<file path="config.mk">
export PLATFORM = ihp-sg13g2
export DESIGN_NAME = seq_alu
export DESIGN_NICKNAME = d
export VERILOG_FILES = /design/src/rtl/seq_alu.sv
export SDC_FILE = /design/constraint.sdc
export NUM_CORES = 1
export LEC_CHECK = 0
export ABC_AREA = 1
export BUFFER_PORTS_ARGS = -buffer_cell sg13g2_buf_2
export CAP_MARGIN = 0
export CORE_MARGIN = 25
export CORE_UTILIZATION = 50
export CTS_BUF_LIST = sg13g2_buf_4 sg13g2_buf_8 sg13g2_buf_16
export CTS_CLUSTER_SIZE = 8
export DETAILED_ROUTE_END_ITERATION = 10
export PLACE_DENSITY = 0.72
export REMOVE_ABC_BUFFERS = 1
export SYNTH_ARGS = -nofsm -noshare
export SYNTH_HDL_FRONTEND = slang
export SYNTH_SLANG_ARGS = --single-unit
</file>
<file path="constraint.sdc">
create_clock -name CLK -period 3.2 [get_ports CLK]
set_clock_uncertainty 0.05 [all_clocks]
set_input_delay 0 -clock CLK [delete_from_list [all_inputs] [get_ports CLK]]
set_output_delay 0 -clock CLK [all_outputs]
set_load 0.02 [all_outputs]
</file>
<file path="src/rtl/seq_alu.sv">
// Execute-stage ALU: data-processing ops registered in 1 cycle; MUL/MLA via WIDTH-step shift-add, Done after WIDTH+1 cycles.
// Busy is high while a multiply iterates and Start is dropped (not queued) then; Start is accepted on the Done cycle.
module seq_alu #(
    parameter int WIDTH = 32,
    parameter int CNT_W = 6
) (
    input  logic             CLK,
    input  logic             Reset,
    input  logic             Start,
    input  logic             Mode,
    input  logic [3:0]       ALUControl,
    input  logic [WIDTH-1:0] Src_A,
    input  logic [WIDTH-1:0] Src_B,
    input  logic [WIDTH-1:0] Src_Acc,
    input  logic             C_in,
    output logic             Busy,
    output logic             Done,
    output logic [WIDTH-1:0] ALUResult,
    output logic [3:0]       ALUFlags
);

    typedef enum logic {S_IDLE, S_MUL} state_t;

    state_t           state_q;
    logic [WIDTH-1:0] mcand_q, mplier_q, acc_q;
    logic [CNT_W-1:0] cnt_q;
    logic             busy_q, done_q;
    logic [WIDTH-1:0] result_q;
    logic [3:0]       flags_q;

    logic [WIDTH-1:0] add_x, add_y;
    logic             add_cin, arith;
    logic [WIDTH:0]   add_sum;
    logic [WIDTH-1:0] dp_res_d;
    logic [3:0]       dp_flags_d;
    logic [WIDTH-1:0] acc_d;
    logic             last_step;

    // Every arithmetic op is one shared adder; subtraction is X + ~Y + cin.
    always_comb begin
        add_x   = Src_A;
        add_y   = Src_B;
        add_cin = 1'b0;
        arith   = 1'b0;
        case (ALUControl)
            4'b0010, 4'b1010: begin add_y = ~Src_B; add_cin = 1'b1; arith = 1'b1; end
            4'b0011:          begin add_x = Src_B; add_y = ~Src_A; add_cin = 1'b1; arith = 1'b1; end
            4'b0100, 4'b1011: begin arith = 1'b1; end
            4'b0101:          begin add_cin = C_in; arith = 1'b1; end
            4'b0110:          begin add_y = ~Src_B; add_cin = C_in; arith = 1'b1; end
            4'b0111:          begin add_x = Src_B; add_y = ~Src_A; add_cin = C_in; arith = 1'b1; end
            default:          ;
        endcase
        add_sum = {1'b0, add_x} + {1'b0, add_y} + {{WIDTH{1'b0}}, add_cin};

        case (ALUControl)
            4'b0000, 4'b1000: dp_res_d = Src_A & Src_B;
            4'b0001, 4'b1001: dp_res_d = Src_A ^ Src_B;
            4'b1100:          dp_res_d = Src_A | Src_B;
            4'b1101:          dp_res_d = Src_B;
            4'b1110:          dp_res_d = Src_A & ~Src_B;
            4'b1111:          dp_res_d = ~Src_B;
            default:          dp_res_d = add_sum[WIDTH-1:0];
        endcase

        dp_flags_d[3] = dp_res_d[WIDTH-1];
        dp_flags_d[2] = (dp_res_d == '0);
        dp_flags_d[1] = arith & add_sum[WIDTH];
        dp_flags_d[0] = arith & (add_x[WIDTH-1] == add_y[WIDTH-1])
                              & (add_sum[WIDTH-1] != add_x[WIDTH-1]);
    end

    always_comb begin
        acc_d     = acc_q + (mplier_q[0] ? mcand_q : '0);
        last_step = (cnt_q == CNT_W'(WIDTH - 1));
    end

    always_ff @(posedge CLK) begin
        if (Reset) begin
            state_q  <= S_IDLE;
            mcand_q  <= '0;
            mplier_q <= '0;
            acc_q    <= '0;
            cnt_q    <= '0;
            busy_q   <= 1'b0;
            done_q   <= 1'b0;
            result_q <= '0;
            flags_q  <= '0;
        end else begin
            done_q <= 1'b0;
            case (state_q)
                S_IDLE: begin
                    if (Start && !Mode) begin
                        result_q <= dp_res_d;
                        flags_q  <= dp_flags_d;
                        done_q   <= 1'b1;
                    end else if (Start && Mode) begin
                        mcand_q  <= Src_A;
                        mplier_q <= Src_B;
                        acc_q    <= ALUControl[0] ? Src_Acc : '0;
                        cnt_q    <= '0;
                        busy_q   <= 1'b1;
                        state_q  <= S_MUL;
                    end
                end
                S_MUL: begin
                    acc_q    <= acc_d;
                    mcand_q  <= mcand_q << 1;
                    mplier_q <= mplier_q >> 1;
                    cnt_q    <= cnt_q + CNT_W'(1);
                    // The final step writes the result directly so Done follows Busy with no gap.
                    if (last_step) begin
                        result_q <= acc_d;
                        flags_q  <= {acc_d[WIDTH-1], (acc_d == '0), 2'b00};
                        done_q   <= 1'b1;
                        busy_q   <= 1'b0;
                        state_q  <= S_IDLE;
                    end
                end
                default: state_q <= S_IDLE;
            endcase
        end
    end

    assign Busy      = busy_q;
    assign Done      = done_q;
    assign ALUResult = result_q;
    assign ALUFlags  = flags_q;

endmodule
</file>
==> results of run 1 <==
## worst max-delay path: cells and delay by family (launching register included)
kind                      cells  cell delay (ps)
DFF                           1              210
xor gates and xnor gates      1               90
buffers and inverters         6              430
AOI/OAI and AO/OA             2              190
and+or+nand+nor              28             2420
## worst paths after layout
| path | slack (ps) | to | from |
|---|---|---|---|
| hold reg to reg | 250 | mplier_q[31]$_SDFFE_PP0P_ | mplier_q[31]$_SDFFE_PP0P_ |
| setup / recovery | -300 | ALUFlags[2]$_SDFFE_PP0P_ | mplier_q[0]$_SDFFE_PP0P_ |
| setup reg to reg | -300 | ALUFlags[2]$_SDFFE_PP0P_ | mplier_q[0]$_SDFFE_PP0P_ |
| hold / removal | 30 | mplier_q[3]$_SDFFE_PP0P_ | Src_B[3] |
## registers in the layout, summed over array words and instances, names as in the netlist
register and cells:
ALUResult 32, Busy 1, Done 1, mplier_q 32, mcand_q 32, cnt_q 6, acc_q 32, ALUFlags 3
state_q 1
## cell type report
class                           instances  share of cell area, %
Sequential cell                       140                   23.7
Tie cell                              140                   3.51
Inverter                              200                   3.84
Clock inverter                         12                  0.226
Multi-Input combinational cell       1347                   43.0
Timing Repair Buffer                  639                   20.5
Clock buffer                           49                   5.19
## layer usage
layer	wire length (um)	up-vias	GRT usage, %
Metal5	48	-	0
Metal2	29400	6618	28.5
Metal3	27400	676	19.7
Metal4	4480	8	0.590
Metal1	-	7459	-
## cells in the mapped netlist, drive strengths merged
master / number / area (um2)
a21oi: 236 / 2160
nand3: 101 / 916
nor4: 4 / 43.5
xor2: 20 / 290
a22oi: 128 / 1390
and2: 12 / 109
nor2: 134 / 1010
tiehi: 1 / 7.26
a221oi: 8 / 116
or4: 1 / 14.5
nor2b: 24 / 225
nor3: 22 / 207
buf: 125 / 1090
nand2: 361 / 2750
and3: 6 / 76.2
a21o: 29 / 368
or2: 1 / 9.07
nand4: 6 / 65.3
xnor2: 17 / 247
nand2b: 55 / 521
nand3b: 7 / 88.9
inv: 200 / 1100
dfrbpq: 140 / 6860
o21ai: 175 / 1590
## cells by family after synthesis
logic type	count (synthesis)
xor+xnor	37
flops	140
other cells	1
buf+inv	325
compound gates	576
simple gates	734
## repair_timing
item,4_1_cts,5_1_grt
setup buffers,28,28
hold endpoints to repair,104,1
hold buffers,108,1
resized for setup,20,57
pin swaps,14,32
setup endpoints to repair,9,27
## where the power goes
part	switching, mW	internal [mW]	total [mW]
sequential	0.0429	2.49	2.53
combinational	0.674	0.462	1.14
clock	0.697	1.49	2.19
## stage by stage
| step | hold slack, ps | instance area (um2) |
|---|---|---|
| 2_1_floorplan | 2.72 | 21200 |
| 3_3_place_gp | 141 | 24900 |
| 3_5_place_dp | 146 | 24900 |
| 4_1_cts | 6.95 | 28500 |
| 5_1_grt | 7.67 | 29000 |
| 6_report | 26.0 | 29000 |
==> impl_metrics.ini, run 1 <==
[worst_setup_path]
worstRegToRegCells = 37
worstPathRequired_ps = 3400
crit_path_frequent_cell = nand3_1
slowest_stage = dfrbpq_2
start_kind = flop
critPathMaxStageDelay_ps = 210
cp.arrival_ps = 3710
cp-end-kind = flop
cp_max_fo = 6
path_class = flop to flop

[clocking]
numCtsBuffers = 49
htreeDepth = 5
insertion_delay_ps = 370
tritoncts = built
clock_path_buffers = 3
path_clk_slew_ps = 30
cts_root_buf = buf_8
cts_sinks = 140

[route]
vias = 14800
drtPass1Iterations = 5
wl_per_cell_um = 24.3
viasPerCell = 5.84
drc_errors = 0
dr.first_iter.drc_count = 1055
postRouteAntennaNets = 0
wirelength_mm = 61.3

[final_layout]
antenna-diode-count = 0
final_cell_mix = 381 x buf_1, 298 x nand2_1, 219 x a21oi_1
final_common_cell = buf_1
final_util_pct = 69.1
fillCellCount = 2141
regArea_mm2 = 0.00686
multi_input_area_mm2 = 0.0125
area_growth_pct = 36.3
final_nets = 2622
drive_above_1_share_pct = 12.8
instances_no_fill = 2527

[global_routing]
antenna_found_initial = 0
grt_overflow_total = 0
grtUsageTotal_pct = 12.0
grt_pass1_wl_mm = 92.1
first_global_vias = 14000
grt_max_degree = 17

[timing]
maxSlewHeadroom_pct = 79.1
fin_crit_ps = 3500
hold_viol = 0
slew_violations = 0
setup_viol = 11
fin_crit_sh_pct = 109
fin_ws_ps = -303
drv_fanout = 1
fmaxAchievable_mhz = 286
setup_tns_ps = -1560
rsz0062_at_grt = true
tightest_slew_ps = 524

[floorplan]
start_util_pct = 50.7
row_count = 54
die_area_mm2 = 0.0656
die_y_um = 256
fp.dieW_um = 256
core-area_mm2 = 0.0419
num_io_pins = 143
nWellTaps = 0

[logic_synthesis]
synth_mux_area_share_pct = 0
ys_seq_area_share_pct = 32.3
syn-cell-area_mm2 = 0.0212
synth_area_per_cell_um2 = 11.7
synth_comb_area_leader = simple AND/OR/NAND/NOR gates
synth_xor_area_share_pct = 2.53
synth_cell_type_count = 34
synthCells = 1813
synth-simple-area-share_pct = 28.4
synth-compound-area-share_pct = 26.4
synth_warnings = 1
ys_ff_latch = 140

[run]
cap_violations = 0

[worst_hold_path]
hold_depth = 3
hp-class = input port to flop

[placed_design]
routabilityCongestion = 0.557
io_buffer_count = 142
placedCellCount = 2306
pre_cts_slack_ps = -246
dp_hpwl_mm = 47.4

[run_status]
violations = fanout limit, setup timing
status = complete, but fails checks

[power_and_ir_drop]
power.density_mw_per_mm2 = 202
power_mw = 5.86
vdd_drop_max_mv = 5.84
leakage_nw = 997
No activity file was read; power rests on OpenSTA's default activity.
==> inputs of run 2 (changes only) <==
- CORE_ASPECT_RATIO: not set -> 1.25
==> run 2 against run 1 <==
Worst setup slack got worse by 19 ps. Critical path depth unchanged. The flow still finishes with violations (fanout limit, setup timing). Via count increased by 3.1%. Highest routed layer unchanged. Sequential cell count unchanged.
==> impl_metrics.ini, run 2 (synthesized netlist as in run 1, its figures left out) <==
[final_layout]
final_cell_mix = 377 x buf_1, 296 x nand2_1, 219 x a21oi_1
area_growth_pct = 36.6
final_common_cell = buf_1
final_nets = 2627
final_util_pct = 69.6
final_area_mm2 = 0.0290
regArea_mm2 = 0.00686
antenna-diode-count = 0
drive_above_1_share_pct = 13.0
fillCellCount = 2116
multi_input_area_mm2 = 0.0124

[power_and_ir_drop]
power_mw = 5.87
vdd_drop_max_mv = 11.3
leakage_nw = 973
power.density_mw_per_mm2 = 202

[timing]
setup_viol = 12
fin_ws_ps = -322
drv_fanout = 1
fin_crit_ps = 3520
tightest_slew_ps = 453
slew_violations = 0
maxSlewHeadroom_pct = 81.9
fin_crit_sh_pct = 110
hold_viol = 0
rsz0062_at_grt = true
fmaxAchievable_mhz = 284

[route]
drtPass1Iterations = 5
postRouteAntennaNets = 0
wl_metal2_mm = 31.3
drc_errors = 0
top_layer = Metal5
route.metal4.wl_mm = 6.21
dr.first_iter.drc_count = 1264
wirelength_mm = 63.5
viasPerCell = 6.01
wl_metal3_mm = 25.9
wl_per_cell_um = 25.1
vias = 15200

[worst_setup_path]
worstPathRequired_ps = 3400
cp.arrival_ps = 3720
r2r_end = ALUResult[31]$_SDFFE_PP0P_
worstRegToRegCells = 37
cp_max_fo = 6
path_class = flop to flop
crit_start = mplier_q[0]$_SDFFE_PP0P_
critPathMaxStageDelay_ps = 220
cp-end-kind = flop
r2r_start = mplier_q[0]$_SDFFE_PP0P_
crit_path_frequent_cell = nand3_1
slowest_stage = dfrbpq_2
start_kind = flop
crit_end = ALUResult[31]$_SDFFE_PP0P_
regToRegSetupSlack_ps = -320

[clocking]
cts_sinks = 140
clock_path_buffers = 3
cts_root_buf = buf_8
path_clk_slew_ps = 30
htreeDepth = 5
numCtsBuffers = 49
tritoncts = built
insertion_delay_ps = 370

[floorplan]
row_count = 60
num_io_pins = 143
nWellTaps = 0
die_area_mm2 = 0.0657
die_y_um = 280
fp.dieW_um = 234
start_util_pct = 51.0
core-area_mm2 = 0.0417

[run_status]
violations = fanout limit, setup timing
status = complete, but fails checks

[placed_design]
io_buffer_count = 142
dp_hpwl_mm = 48.9
routabilityCongestion = 0.518
dpl_cell_area_mm2 = 0.0248

[global_routing]
first_global_vias = 14200
grt_max_degree = 17
grt_overflow_total = 0
antenna_found_initial = 0
grtUsageTotal_pct = 12.4
grt_pass1_wl_mm = 95.1

[run]
cap_violations = 0

[worst_hold_path]
hp-class = input port to flop
-- run 2: worst min path at each step --
stage,startpoint,endpoint,slack (ps),depth (start not counted)
finish,ALUControl[0],acc_q[18]$_SDFFE_PP0P_,30,4
floorplan,Reset,ALUFlags[0]$_SDFFE_PP0P_,3,1
CTS,Src_B[1],ALUResult[1]$_SDFFE_PP0P_,30,6
detailed placement,Src_Acc[24],acc_q[24]$_SDFFE_PP0P_,140,3
global placement,Src_Acc[16],acc_q[16]$_SDFFE_PP0P_,140,3
global route,ALUControl[0],acc_q[18]$_SDFFE_PP0P_,3,4
-- run 2: per-layer routing --
metal   track usage (%)  vias to the layer above
Metal2             31.6                     6859
Metal5                0                        -
Metal1                -                     7459
Metal4             1.27                        9
Metal3             18.3                      888
-- run 2: final cells by class --
type / count / area share, %
Inverter: 200 / 3.81
Clock buffer: 49 / 5.18
Timing Repair Buffer: 644 / 20.8
Tie cell: 140 / 3.50
Sequential cell: 140 / 23.6
Clock inverter: 12 / 0.225
Multi-Input combinational cell: 1347 / 42.9
-- run 2: repair_timing --
item	CTS	global route
gates resized for setup	22	53
hold buffers	112	0
setup buffers	26	45
pin swaps	15	27
setup endpoints to repair	11	22
endpoints found under the hold margin	106	0
-- run 2: through the flow --
| stage | worst slack [ps] | hold WS (ps) | setup TNS [ps] | instances |
|---|---|---|---|---|
| after CTS | -73.7 | 34.7 | -304 | 2489 |
| after global routing | -568 | 2.54 | -6400 | 2532 |
| after floorplan | -1590 | 2.72 | -55190 | 1827 |
| after detailed placement | -381 | 144 | -3650 | 2290 |
| final | -322 | 25.8 | -2370 | 2532 |
| after global placement | -273 | 139 | -1910 | 2290 |
-- run 2: power breakdown --
| part | internal, mW | switching, mW |
|---|---|---|
| Clock | 1.49 | 0.708 |
| Sequential | 2.49 | 0.0416 |
| Combinational | 0.459 | 0.684 |
-- run 2: worst max-delay path, delay by kind of cell (launching register included) --
| kind | cells | cell delay (ps) |
|---|---|---|
| flip-flops | 1 | 220 |
| XOR/XNOR | 1 | 130 |
| AO/OA/AOI/OAI | 4 | 480 |
| AND/OR/NAND/NOR | 32 | 2520 |
==> inputs of run 3 (changes only) <==
- PLACE_DENSITY: 0.72 -> 0.85
- SKIP_CTS_REPAIR_TIMING: not set -> 1
==> run 3 against run 2 <==
The flow still finishes with violations (fanout limit, setup timing). Final cell count down 3.6%. Combinational power about the same. Hold slack worse by 6.6 ps. Register-to-register slack worse by 130 ps. Clock power about the same. First-iteration DRC count up 30%. Sequential share of layout area up 0.78 points. Sequential power about the same. Sequential cell count unchanged. Routed wire length up 1.7%.
==> impl_metrics.ini, run 3 (synthesized netlist as in run 1, its figures left out) <==
[run_status]
status = complete, but fails checks
violations = fanout limit, setup timing

[global_routing]
first_global_vias = 13300
antenna_found_initial = 0
grt_overflow_total = 0
busiest_layer = Metal2
grt_util_metal4_pct = 1.83
grt_pass1_wl_mm = 88.5
grtUsageTotal_pct = 11.6
grt_max_degree = 17
globalRoutemetal3Util_pct = 16.1
use_metal2_pct = 30.0

[final_layout]
fillCellCount = 1981
final_nets = 2537
final_cell_mix = 303 x nand2_1, 299 x buf_1, 227 x a21oi_1
instances_no_fill = 2442
area_growth_pct = 32.3
drive_above_1_share_pct = 12.4
antenna-diode-count = 0
final_area_mm2 = 0.0281
final_common_cell = nand2_1

[placed_design]
placedCellCount = 2259
dp_hpwl_mm = 48.1
io_buffer_count = 142
dpl_cell_area_mm2 = 0.0246
routabilityCongestion = 0.532

[clocking]
insertion_delay_ps = 380
path_clk_slew_ps = 30
tritoncts = built
numCtsBuffers = 49
clock_path_buffers = 3
htreeDepth = 5
cts_root_buf = buf_8
cts_sinks = 140

[power_and_ir_drop]
clkPwrFrac_pct = 37.4
power_mw = 5.84
power.density_mw_per_mm2 = 208
seqPwrFrac_pct = 43.4
p_switching_mw = 1.42
netSwitchingFraction_pct = 24.3
vdd_drop_max_mv = 16.9
pwr-share-comb_pct = 19.2
power.internal_mw = 4.42
leakage_nw = 1060

[worst_hold_path]
hp-class = input port to flop

[route]
drc_errors = 0
drtPass1Iterations = 5
viasPerCell = 6.44
wl_per_cell_um = 26.4
vias = 15700
wirelength_mm = 64.6
postRouteAntennaNets = 0
dr.first_iter.drc_count = 1640

[floorplan]
die_area_mm2 = 0.0657
core-area_mm2 = 0.0417
nWellTaps = 0
start_util_pct = 51.0
die_y_um = 280
num_io_pins = 143
row_count = 60
fp.dieW_um = 234

[timing]
fin_crit_ps = 3650
rsz0062_at_grt = true
drv_fanout = 1
maxSlewHeadroom_pct = 80.5
setup_viol = 13
fin_crit_sh_pct = 114
slew_violations = 0
fin_ws_ps = -452
hold_slack_ps = 19.2
tightest_slew_ps = 489
hold_viol = 0
fmaxAchievable_mhz = 274

[worst_setup_path]
critPathMaxStageDelay_ps = 240
slowest_stage = or4_1
path_class = flop to flop
cp_max_fo = 5
start_kind = flop
cp.arrival_ps = 3850
crit_path_frequent_cell = nand3_1
worstPathRequired_ps = 3400
cp_top_family = simple AND/OR/NAND/NOR gates
cp-end-kind = flop
critPathBufInv = 3

[run]
cap_violations = 0
-- run 3: changes by cell type in the layout (fill, tap and decap cells not counted), sizes merged --
cell         previous run  this run
buf                   581       501
dlygate4sd3           112       102
-- run 3: worst min-delay path, cell delays in order --
cell and delay (ps):
buf_2 80, buf_1 180, nand3_1 90, a21oi_1 50
-- run 3: routing by layer --
metal   share of wire (%)  wire length, um  up-vias
Metal1                  -                -     7290
Metal2                 47            30100     7050
Metal3                 38            24500     1340
Metal4                 15             9750       50
Metal5               0.34              218        -
-- run 3: layout make-up --
class                   count  area (um2)  area share [%]
clock buffers              49        1500            5.35
clock inverters            12        65.3           0.232
inverters                 200        1100            3.91
multi-input cells        1347       12300            43.9
flip-flops and latches    140        6860            24.4
tie cells                 140        1020            3.61
repair buffers            554        5220            18.6
-- run 3: path summary, 6_finish.rpt --
kind                                 start                       end  slack (ps)  cells after the start
setup / recovery  mplier_q[0]$_SDFFE_PP0P_  ALUFlags[2]$_SDFFE_PP0P_        -450                     34
hold / removal               ALUControl[0]     acc_q[5]$_SDFFE_PP0P_          20                      4
setup reg to reg  mplier_q[0]$_SDFFE_PP0P_  ALUFlags[2]$_SDFFE_PP0P_        -450                     34
hold reg to reg   ALUFlags[1]$_SDFFE_PP0P_  ALUFlags[1]$_SDFFE_PP0P_         260                      2
-- run 3: power by group through the flow --
stage / clock network (mW) / registers (mW) / logic, mW
final: 2.18 / 2.53 / 1.12
after global routing: 2.26 / 2.54 / 1.22
after CTS: 2.17 / 2.53 / 0.982
after detailed placement: 0 / 2.55 / 0.974
after global placement: 0 / 2.54 / 0.946
after floorplan: 0 / 2.56 / 0.560
-- run 3: stage by stage --
stage          setup WS, ps  util [%]  setup TNS [ps]
3_5_place_dp           -322      58.9           -2620
3_3_place_gp           -185      58.9            -906
2_1_floorplan         -1590         -          -55190
5_1_grt                -731      67.4           -8500
4_1_cts                -362      62.7           -1860
6_report               -452      67.4           -3120
